`src/rtl/piso_shifter.sv`:
```
// piso_shifter: parallel-in/serial-out UART frame shifter; define PISO_PARITY_EN to append a parity bit.
module piso_shifter #(
   parameter int   DATA_W     = 8,
   parameter bit   LSB_FIRST  = 1'b1,
   parameter logic IDLE_LEVEL = 1'b1,
   parameter bit   ODD_PARITY = 1'b0
) (
   input  logic                            clk,
   input  logic                            rst_n,
   input  logic                            load_valid,
   output logic                            load_ready,
   input  logic [DATA_W-1:0]               load_data,
   input  logic                            shift_en,
   output logic                            ser_out,
   output logic                            busy,
   output logic                            done,
   output logic [$clog2(DATA_W+2)-1:0]     bit_cnt
);
   localparam int CW = $clog2(DATA_W + 2);
   localparam logic [CW-1:0] LAST = CW'(DATA_W - 1);
`ifdef PISO_PARITY_EN
   typedef enum logic [1:0] {IDLE, SHIFT, PARITY} state_t;
   logic par_q, par_d;
`else
   typedef enum logic {IDLE, SHIFT} state_t;
`endif
   state_t state_q, state_d;
   logic [DATA_W-1:0] sr_q, sr_d;
   logic [CW-1:0] cnt_q, cnt_d;
   logic ser_q, ser_d, done_q, done_d, first, nxt;
   assign first = LSB_FIRST ? load_data[0] : load_data[DATA_W-1];
   assign nxt = LSB_FIRST ? sr_q[1] : sr_q[DATA_W-2];
   assign load_ready = (state_q == IDLE) && rst_n;
   assign busy = state_q != IDLE;
   assign done = done_q;
   assign ser_out = ser_q;
   assign bit_cnt = cnt_q;
   always_comb begin
      state_d = state_q;
      sr_d = sr_q;
      cnt_d = cnt_q;
      ser_d = ser_q;
      done_d = 1'b0;
`ifdef PISO_PARITY_EN
      par_d = par_q;
`endif
      if (state_q == IDLE) begin
         ser_d = IDLE_LEVEL;
         if (load_valid && load_ready) begin
            state_d = SHIFT;
            sr_d = load_data;
            cnt_d = '0;
            ser_d = first;
`ifdef PISO_PARITY_EN
            par_d = first;
`endif
         end
      end else if (shift_en) begin
         if (state_q == SHIFT && cnt_q != LAST) begin
            sr_d = LSB_FIRST ? sr_q >> 1 : sr_q << 1;
            ser_d = nxt;
            cnt_d = cnt_q + 1'b1;
`ifdef PISO_PARITY_EN
            par_d = par_q ^ nxt;
`endif
         end
`ifdef PISO_PARITY_EN
         else if (state_q == SHIFT) begin
            state_d = PARITY;
            ser_d = par_q ^ ODD_PARITY;
            cnt_d = CW'(DATA_W);
         end
`endif
         else begin
            state_d = IDLE;
            ser_d = IDLE_LEVEL;
            cnt_d = '0;
            done_d = 1'b1;
         end
      end
   end
   always_ff @(posedge clk) begin
      if (!rst_n) begin
         state_q <= IDLE;
         sr_q <= '0;
         cnt_q <= '0;
         ser_q <= IDLE_LEVEL;
         done_q <= 1'b0;
`ifdef PISO_PARITY_EN
         par_q <= 1'b0;
`endif
      end else begin
         state_q <= state_d;
         sr_q <= sr_d;
         cnt_q <= cnt_d;
         ser_q <= ser_d;
         done_q <= done_d;
`ifdef PISO_PARITY_EN
         par_q <= par_d;
`endif
      end
   end
endmodule

```
`config.mk`:
```
export PLATFORM = asap7
export DESIGN_NAME = piso_shifter
export DESIGN_NICKNAME = d
export VERILOG_FILES = /design/src/rtl/piso_shifter.sv
export SDC_FILE = /design/constraint.sdc
export NUM_CORES = 1
export LEC_CHECK = 0
export ABC_CLOCK_PERIOD_IN_PS = 150
export BUFFER_PORTS_ARGS = -buffer_cell BUFx2_ASAP7_75t_R
export CORE_MARGIN = 1
export CORE_UTILIZATION = 30
export CORNER = BC
export DETAILED_ROUTE_END_ITERATION = 12
export SYNTH_ARGS = -nofsm -noshare
export SYNTH_HDL_FRONTEND = slang
export SYNTH_SLANG_ARGS = --single-unit
```
`constraint.sdc`:
```
# times in ps, capacitances in fF
create_clock -name clk -period 150 [get_ports clk]
set_input_delay 22.5 -clock clk [delete_from_list [all_inputs] [get_ports clk]]
set_output_delay 22.5 -clock clk [all_outputs]
set_load 5 [all_outputs]
```
==> impl_metrics.ini, run 1 <==
[status]
status = complete, no violations

[finish]
fill_cells = 173
layout_commonest_cell = BUFx3
layout_common_cells = BUFx3 (19), BUFx2 (18), INVx1 (15)
drive_gt1_frac = 0.4833
area_delta_synth_final_pct = 39.30
antennaDiodeCount = 0
fin_util = 0.4481
layout.nets = 133

[sta]
whs_ps = 13.06
finalCritPeriodShare = 0.9740
timing.final.hold_violations = 0
max_freq_mhz = 6845
setup_viol_count_final = 0
worst_pin_slew_ps = 40.46
fin_worst_skew_ps = 1.926
period_needed_ps = 146.1
finalSetupTns_ps = 0
maxSlewHeadroom = 0.8736
slew_viol_final = 0
rsz0062_at_grt = yes

[routing]
drc_errors = 0
viasPerCell = 5.272
wl_m3_um = 105
drt-pass1-iter-count = 3
wl_per_cell_um = 1.352
drt_iter0_markers = 71
ant_nets = 0
wirelength_um = 219
drt-m2-wl_um = 82
vias = 854
m4WireLength_um = 15

[worst_setup_path]
path_cells = BUFx3, NOR3x2, AO211x2, AO221x1, OA211x2
reg2reg_slack_ps = 4
crit_required_ps = 181
startpoint = bit_cnt[0]$_SDFFE_PN0P_
cp.arrival_ps = 177
cp-start-kind = flop
crit_fanout = 8
critPathMaxStageDelay_ps = 41
critPathTopFamily = compound AO/OA/AOI/OAI gates
end_kind = flop
critPathBufInv = 1
timing.rr.start = bit_cnt[0]$_SDFFE_PN0P_
crit_type = flop to flop
cp_slowest_cell = DFFHQNx1

[clock_tree]
root_buffer = BUFx2
clockBufferDepth = 2
clock_latency_ps = 31
cts_hold_buffers = 0
cts.htree.levels = 1
cts_buffers = 3
cts_sinks = 14
clk_pin_slew_worst_paths_ps = 18
cts_tree = built

[placement]
place_hpwl_um = 159.1
port_buffers = 19
gp_congestion = 0.4627

[floorplanning]
core_area_um2 = 33.68
die_area_um2 = 64.14
die_w_um = 8.009
io_pins = 20
std_cell_rows = 21
initial_utilization = 0.3216
die_h_um = 8.009

[pwr]
ir_drop_mv = 5.914
p_per_area_nw_per_um2 = 23320
leakage_nw = 8.901

[synth]
syn_area_per_cell_um2 = 0.1274
synth_top_area_share = 0.3769
syn_area_um2 = 10.83
ys_ff_latch = 14
synth_top_cell_by_area = DFFHQNx1
syn_nets = 97
synth_warnings = 1
netlist_instances = 85
synth.distinct_cells = 20
ys_seq_area_frac = 0.3769
synth_area_leaders = DFFHQNx1 (38%), AO221x1 (8.1%), OA211x2 (7.5%), INVx1 (6.1%), NOR2x1 (5.7%)

[global_route]
grt_pass1_vias = 827
grt_max_degree = 16
grt_pass1_wl_um = 359
grt_overflow = 0
track_usage = 0.04358

[run]
drv_cap = 0

[hold_path]
min_path_type = input pin to flop
hold_start = load_data[0]
[tightest hold or removal path, stage by stage]
cell	delay, ps
BUFx2	11
OAI21x1	7
AO21x1	10
NAND2x1	6
[final cells by class]
class / instances / area, µm² / share of cell area
clock buffers: 4 / 0.3353 / 0.02222
inverters: 15 / 0.6561 / 0.04348
multi-input cells: 51 / 5.745 / 0.3807
flip-flops and latches: 14 / 4.082 / 0.2705
well taps: 42 / 1.225 / 0.08116
repair buffers: 36 / 3.047 / 0.2019
[Yosys cell counts]
cell and instances:
NAND2x1 5, NOR2x1 7, BUFx3 2, AOI21x1 3, AO221x1 6, BUFx2 2, AO21x1 4, OR5x1 1
OAI21x1 1, INVx1 15, OR2x2 2, AO211x2 1, AND2x2 1, OA211x2 7, NOR3x2 1, AND3x1 4
DFFHQNx1 14, BUFx6f 1, OA21x2 5, AND4x1 3
[where the power goes]
| part | leakage, nW | switching, W | total [W] | internal, W |
|---|---|---|---|---|
| clock | 0.217 | 0.0000456 | 0.0000886 | 0.0000430 |
| sequential | 2.24 | 0.00000729 | 0.000162 | 0.000155 |
| combinational | 6.44 | 0.0000486 | 0.000101 | 0.0000527 |
| total | 8.90 | 0.000101 | 0.000352 | 0.000250 |
[path summary, 6_finish.rpt]
kind	to	depth (start not counted)
worst max-delay path	sr_q[4]$_SDFFE_PN0P_	5
worst min-delay path	ser_out$_SDFFE_PN1P_	4
worst max register to register	sr_q[4]$_SDFFE_PN0P_	5
worst min register to register	ser_out$_SDFFE_PN1P_	2
[layer usage]
metal / vias to the layer above / part of all wire / track usage
M6: 0 / 0 / 0
M2: 436 / 0.37 / 0.08231
M4: 13 / 0.068 / 0.02137
M5: 0 / 0.068 / 0.02238
M7: - / 0 / 0
M3: 41 / 0.48 / 0.08772
M1: 364 / - / -
[sequential cells by signal, summed over array words and instances (netlist names)]
signal / flops
sr_q: 7
busy: 1
done: 1
bit_cnt: 4
ser_out: 1
[what timing repair did]
action	in CTS	in global routing
endpoints found under the setup margin	4	11
setup buffers	3	4
resized for setup	4	4
pin swaps	0	0
[through the flow]
step	total power [W]	cells	instance area [µm²]	setup slack (ps)
final	0.0003519	162	15.09	3.903
after global routing	0.0003622	162	15.09	0.2309
after CTS	0.0003477	158	14.64	0.007147
after detailed placement	0.0002562	151	13.91	3.845
after global placement	0.0002559	151	13.91	5.719
after floorplan	0.0002324	85	10.83	0.3973
[cells by family (layout without fill, tap and decap cells)]
family	after synthesis	after routing	share of synthesized area
AO/OA/AOI/OAI	27	27	0.3001
buffers and inverters	20	55	0.1036
flip-flops	14	14	0.3769
AND/OR/NAND/NOR	24	24	0.2194
Power figures use the tool's default switching activity.
==> run 2: changes to the inputs <==
--- a/config.mk
+++ b/config.mk
@@ -11,6 +11,7 @@
 export CORE_UTILIZATION = 30
 export CORNER = BC
 export DETAILED_ROUTE_END_ITERATION = 12
+export GPL_TIMING_DRIVEN = 0
 export SYNTH_ARGS = -nofsm -noshare
 export SYNTH_HDL_FRONTEND = slang
 export SYNTH_SLANG_ARGS = --single-unit
==> impl_metrics.ini, run 2 (synthesis gave the netlist of run 1 again) <==
[status]
status = complete, no violations

[finish]
layout.nets = 127
antennaDiodeCount = 0
area_delta_synth_final_pct = 33.78
layout_common_cells = BUFx2 (21), INVx1 (13), DFFHQNx1 (12)
regMostFlops = sr_q
layout.cells.non_filler = 155
drive_gt1_frac = 0.4867
largest_reg_flops = 7
layout_commonest_cell = BUFx2

[worst_setup_path]
crit_required_ps = 181
end_kind = flop
crit_type = flop to flop
cp-start-kind = flop
cp.arrival_ps = 181
crit_fanout = 8

[global_route]
grt_pass1_vias = 818
grt_pass1_wl_um = 353
grt_overflow = 0
grt_max_degree = 12
track_usage = 0.04396

[clock_tree]
cts_buffers = 3
root_buffer = BUFx2
clock_latency_ps = 31
cts_hold_buffers = 0
cts_sinks = 14
clockBufferDepth = 2
clk_pin_slew_worst_paths_ps = 17
cts_tree = built
cts.htree.levels = 1

[pwr]
leakage_nw = 8.372
switching_power_w = 0.00009880
p_per_area_nw_per_um2 = 22680
sw_frac_of_total = 0.3006
pwr-share-comb = 0.287
p_seq_frac = 0.497
ir_drop_mv = 4.074
p_clk_frac = 0.216
intPower_w = 0.0002298

[placement]
post-place-cells = 146
gp_congestion = 0.4568
place_hpwl_um = 155.5
port_buffers = 19

[floorplanning]
std_cell_rows = 21
initial_utilization = 0.3216
core_area_um2 = 33.68
die_area_um2 = 64.14
die_h_um = 8.009
die_w_um = 8.009
io_pins = 20

[sta]
maxSlewHeadroom = 0.8945
finalCritPeriodShare = 0.9969
setup_viol_count_final = 0
max_freq_mhz = 6687
timing.final.hold_violations = 0
fin_worst_skew_ps = 2.467
finalSetupTns_ps = 0
worst_pin_slew_ps = 33.76
period_needed_ps = 149.5
rsz0062_at_grt = yes
slew_viol_final = 0

[routing]
wl_per_cell_um = 1.381
wirelength_um = 214
drc_errors = 0
drt-pass1-iter-count = 3
vias = 830
ant_nets = 0
drt_iter0_markers = 40
viasPerCell = 5.355

[hold_path]
min_path_type = input pin to flop

[run]
drv_cap = 0
run 2: per-layer routing:
metal,share of wire,routed length [µm],track usage,vias to the layer above
M5,0.061,13,0.02897,0
M3,0.49,104,0.08333,33
M7,0,0,0,-
M1,-,-,-,351
M2,0.40,85,0.08610,429
M4,0.051,11,0.01886,17
M6,0,0,0,0
run 2: final timing paths:
kind	startpoint	to	slack (ps)	depth (start not counted)
hold reg to reg	sr_q[1]$_SDFFE_PN0P_	ser_out$_SDFFE_PN1P_	44	2
setup reg to reg	bit_cnt[0]$_SDFFE_PN0P_	sr_q[3]$_SDFFE_PN0P_	0.5	4
setup / recovery	bit_cnt[0]$_SDFFE_PN0P_	sr_q[3]$_SDFFE_PN0P_	0.5	4
hold / removal	load_data[0]	ser_out$_SDFFE_PN1P_	14	4
run 2: power by group through the flow:
| stage | Clock (W) | Sequential (W) | Combinational (W) |
|---|---|---|---|
| detailed placement | 0 | 0.000169 | 0.0000825 |
| CTS | 0.0000723 | 0.000163 | 0.0000902 |
| global placement | 0 | 0.000169 | 0.0000821 |
| global route | 0.0000767 | 0.000164 | 0.0000982 |
| finish | 0.0000709 | 0.000163 | 0.0000943 |
| floorplan | 0 | 0.000168 | 0.0000644 |
run 2: stage by stage:
stage	instance area [µm²]	setup slack [ps]	utilization	power, W	hold WS [ps]
6_report	14.49	0.4619	0.4303	0.0003286	13.64
3_3_place_gp	13.44	-8.336	0.3991	0.0002509	44.84
2_1_floorplan	10.83	0.3973	-	0.0002324	30.47
5_1_grt	14.49	-3.144	0.4303	0.0003390	12.51
4_1_cts	14.11	0.3443	0.4190	0.0003258	13.16
3_5_place_dp	13.44	-9.338	0.3991	0.0002512	44.49
run 2: area by class of cell:
class | instances | area (µm²)
fillers | 186 | 19.19
multi-input cells | 51 | 5.774
flip-flops and latches | 14 | 4.112
repair buffers | 26 | 2.027
well taps | 42 | 1.225
inverters | 15 | 0.6853
plain buffers | 4 | 0.4520
clock buffers | 3 | 0.2187
run 2: what timing repair did:
item	4_1_cts	5_1_grt
endpoints found under the setup margin	8	9
pin swaps	0	1
setup buffers	4	3
gates resized for setup	8	3
run 2: worst max-delay path, cell delays in order (launching register included):
cell      delay, ps
DFFHQNx2         53
NOR3x2           18
AO211x2          28
AO221x1          24
OA211x2          26
==> run 3: changes to the inputs <==
--- a/config.mk
+++ b/config.mk
@@ -7,11 +7,14 @@
 export LEC_CHECK = 0
 export ABC_CLOCK_PERIOD_IN_PS = 150
 export BUFFER_PORTS_ARGS = -buffer_cell BUFx2_ASAP7_75t_R
+export CELL_PAD_IN_SITES_DETAIL_PLACEMENT = 0
+export CELL_PAD_IN_SITES_GLOBAL_PLACEMENT = 2
 export CORE_MARGIN = 1
 export CORE_UTILIZATION = 30
 export CORNER = BC
 export DETAILED_ROUTE_END_ITERATION = 12
 export GPL_TIMING_DRIVEN = 0
+export PLACE_DENSITY = 0.72
 export SYNTH_ARGS = -nofsm -noshare
 export SYNTH_HDL_FRONTEND = slang
 export SYNTH_SLANG_ARGS = --single-unit
==> impl_metrics.ini, run 3 (synthesis gave the netlist of run 1 again) <==
[status]
status = finished with violations
violations = negative setup slack

[sta]
max_freq_mhz = 6641
finalCritPeriodShare = 1.004
slew_viol_final = 0
worst_pin_slew_ps = 33.47
rsz0062_at_grt = yes
period_needed_ps = 150.6
fin_worst_skew_ps = 1.976
maxSlewHeadroom = 0.8954
finalSetupTns_ps = -0.5888
setup_slack_ps = -0.5888
timing.final.hold_violations = 0
whs_ps = 12.88
setup_viol_count_final = 1

[hold_path]
min_path_type = input pin to flop

[worst_setup_path]
cp-start-kind = flop
crit_type = flop to flop
critPathTopFamily = compound AO/OA/AOI/OAI gates
critPathMaxStageDelay_ps = 52
crit_fanout = 8
cp.arrival_ps = 182
path_cells = NOR3x2, AO211x2, AO221x1, OA211x2
crit_required_ps = 181
cp_slowest_cell = DFFHQNx2
end_kind = flop
critPathBufInv = 0

[global_route]
grt_pass1_wl_um = 361
grt_pass1_vias = 842
track_usage = 0.04374
grt_max_degree = 12
grt_overflow = 0

[clock_tree]
clockBufferDepth = 2
clock_latency_ps = 31
cts_hold_buffers = 0
cts_sinks = 14
cts_buffers = 3
cts_tree = built
clk_pin_slew_worst_paths_ps = 18
root_buffer = BUFx2
cts.htree.levels = 1

[finish]
drive_gt1_frac = 0.4912
area_delta_synth_final_pct = 34.86
multi_input_area_um2 = 5.774
regMostFlops = sr_q
layout_common_cells = BUFx2 (21), INVx1 (13), DFFHQNx1 (12)
fin_util = 0.4338
regArea_um2 = 4.112
largest_reg_flops = 7
fill_cells = 189
antennaDiodeCount = 0
layout_commonest_cell = BUFx2
layout.nets = 128

[floorplanning]
initial_utilization = 0.3216
io_pins = 20
die_w_um = 8.009
die_area_um2 = 64.14
core_area_um2 = 33.68
die_h_um = 8.009
std_cell_rows = 21

[routing]
vias = 847
drt-pass1-iter-count = 4
drc_errors = 0
drt_iter0_markers = 19
wl_per_cell_um = 1.410
wirelength_um = 220
viasPerCell = 5.429
ant_nets = 0

[placement]
place_hpwl_um = 159
gp_congestion = 0.4590
pre_cts_ws_ps = -10.21
port_buffers = 19

[pwr]
leakage_nw = 8.550
ir_drop_mv = 4.361
finalPower_w = 0.0003300
p_per_area_nw_per_um2 = 22590

[run]
drv_cap = 0
run 3: changes by cell type in the layout (fill, tap and decap cells not counted):
cell    delta
BUFx4f     +1
run 3: path summary, 6_finish.rpt:
path | start | endpoint | slack, ps | depth (start not counted)
worst max-delay path | bit_cnt[2]$_SDFFE_PN0P_ | sr_q[3]$_SDFFE_PN0P_ | -0.6 | 4
worst min-delay path | load_data[0] | ser_out$_SDFFE_PN1P_ | 13 | 4
worst min register to register | sr_q[1]$_SDFFE_PN0P_ | ser_out$_SDFFE_PN1P_ | 45 | 2
worst max register to register | bit_cnt[2]$_SDFFE_PN0P_ | sr_q[3]$_SDFFE_PN0P_ | -0.6 | 4
run 3: worst min-delay path, cell delays in order:
cell and delay, ps:
BUFx2 11, OAI21x1 8, AO21x1 10, NAND2x1 5
run 3: timing repair:
item / in CTS / in global routing
pin swaps: 0 / 1
setup buffers: 4 / 4
gates resized for setup: 9 / 3
endpoints found under the setup margin: 11 / 9
run 3: area by class of cell:
class,instances,area share
Buffer,4,0.03094
Multi-Input combinational cell,51,0.3952
Sequential cell,14,0.2814
Tap cell,42,0.08383
Clock buffer,3,0.01497
Inverter,15,0.04691
Timing Repair Buffer,27,0.1467
run 3: power breakdown:
group | internal, W | total, W | switching [W]
Clock | 0.0000272 | 0.0000717 | 0.0000445
Combinational | 0.0000478 | 0.0000951 | 0.0000473
Sequential | 0.000155 | 0.000163 | 0.00000813
run 3: layer usage:
layer  vias up  part of all wire  routed length, µm  global-route usage
M1         353                 -                  -                   -
M2         442              0.42                 92             0.09116
M3          36              0.46                101             0.08285
M4          16             0.055                 12             0.02137
M5           0             0.059                 13             0.01975
M6           0                 0                  0                   0
M7           -                 0                  0                   0
run 3: per-stage QoR:
step,std cells,area (µm²)
4_1_cts,152,14.13
2_1_floorplan,85,10.83
3_5_place_dp,146,13.44
3_3_place_gp,146,13.44
5_1_grt,156,14.61
6_report,156,14.61
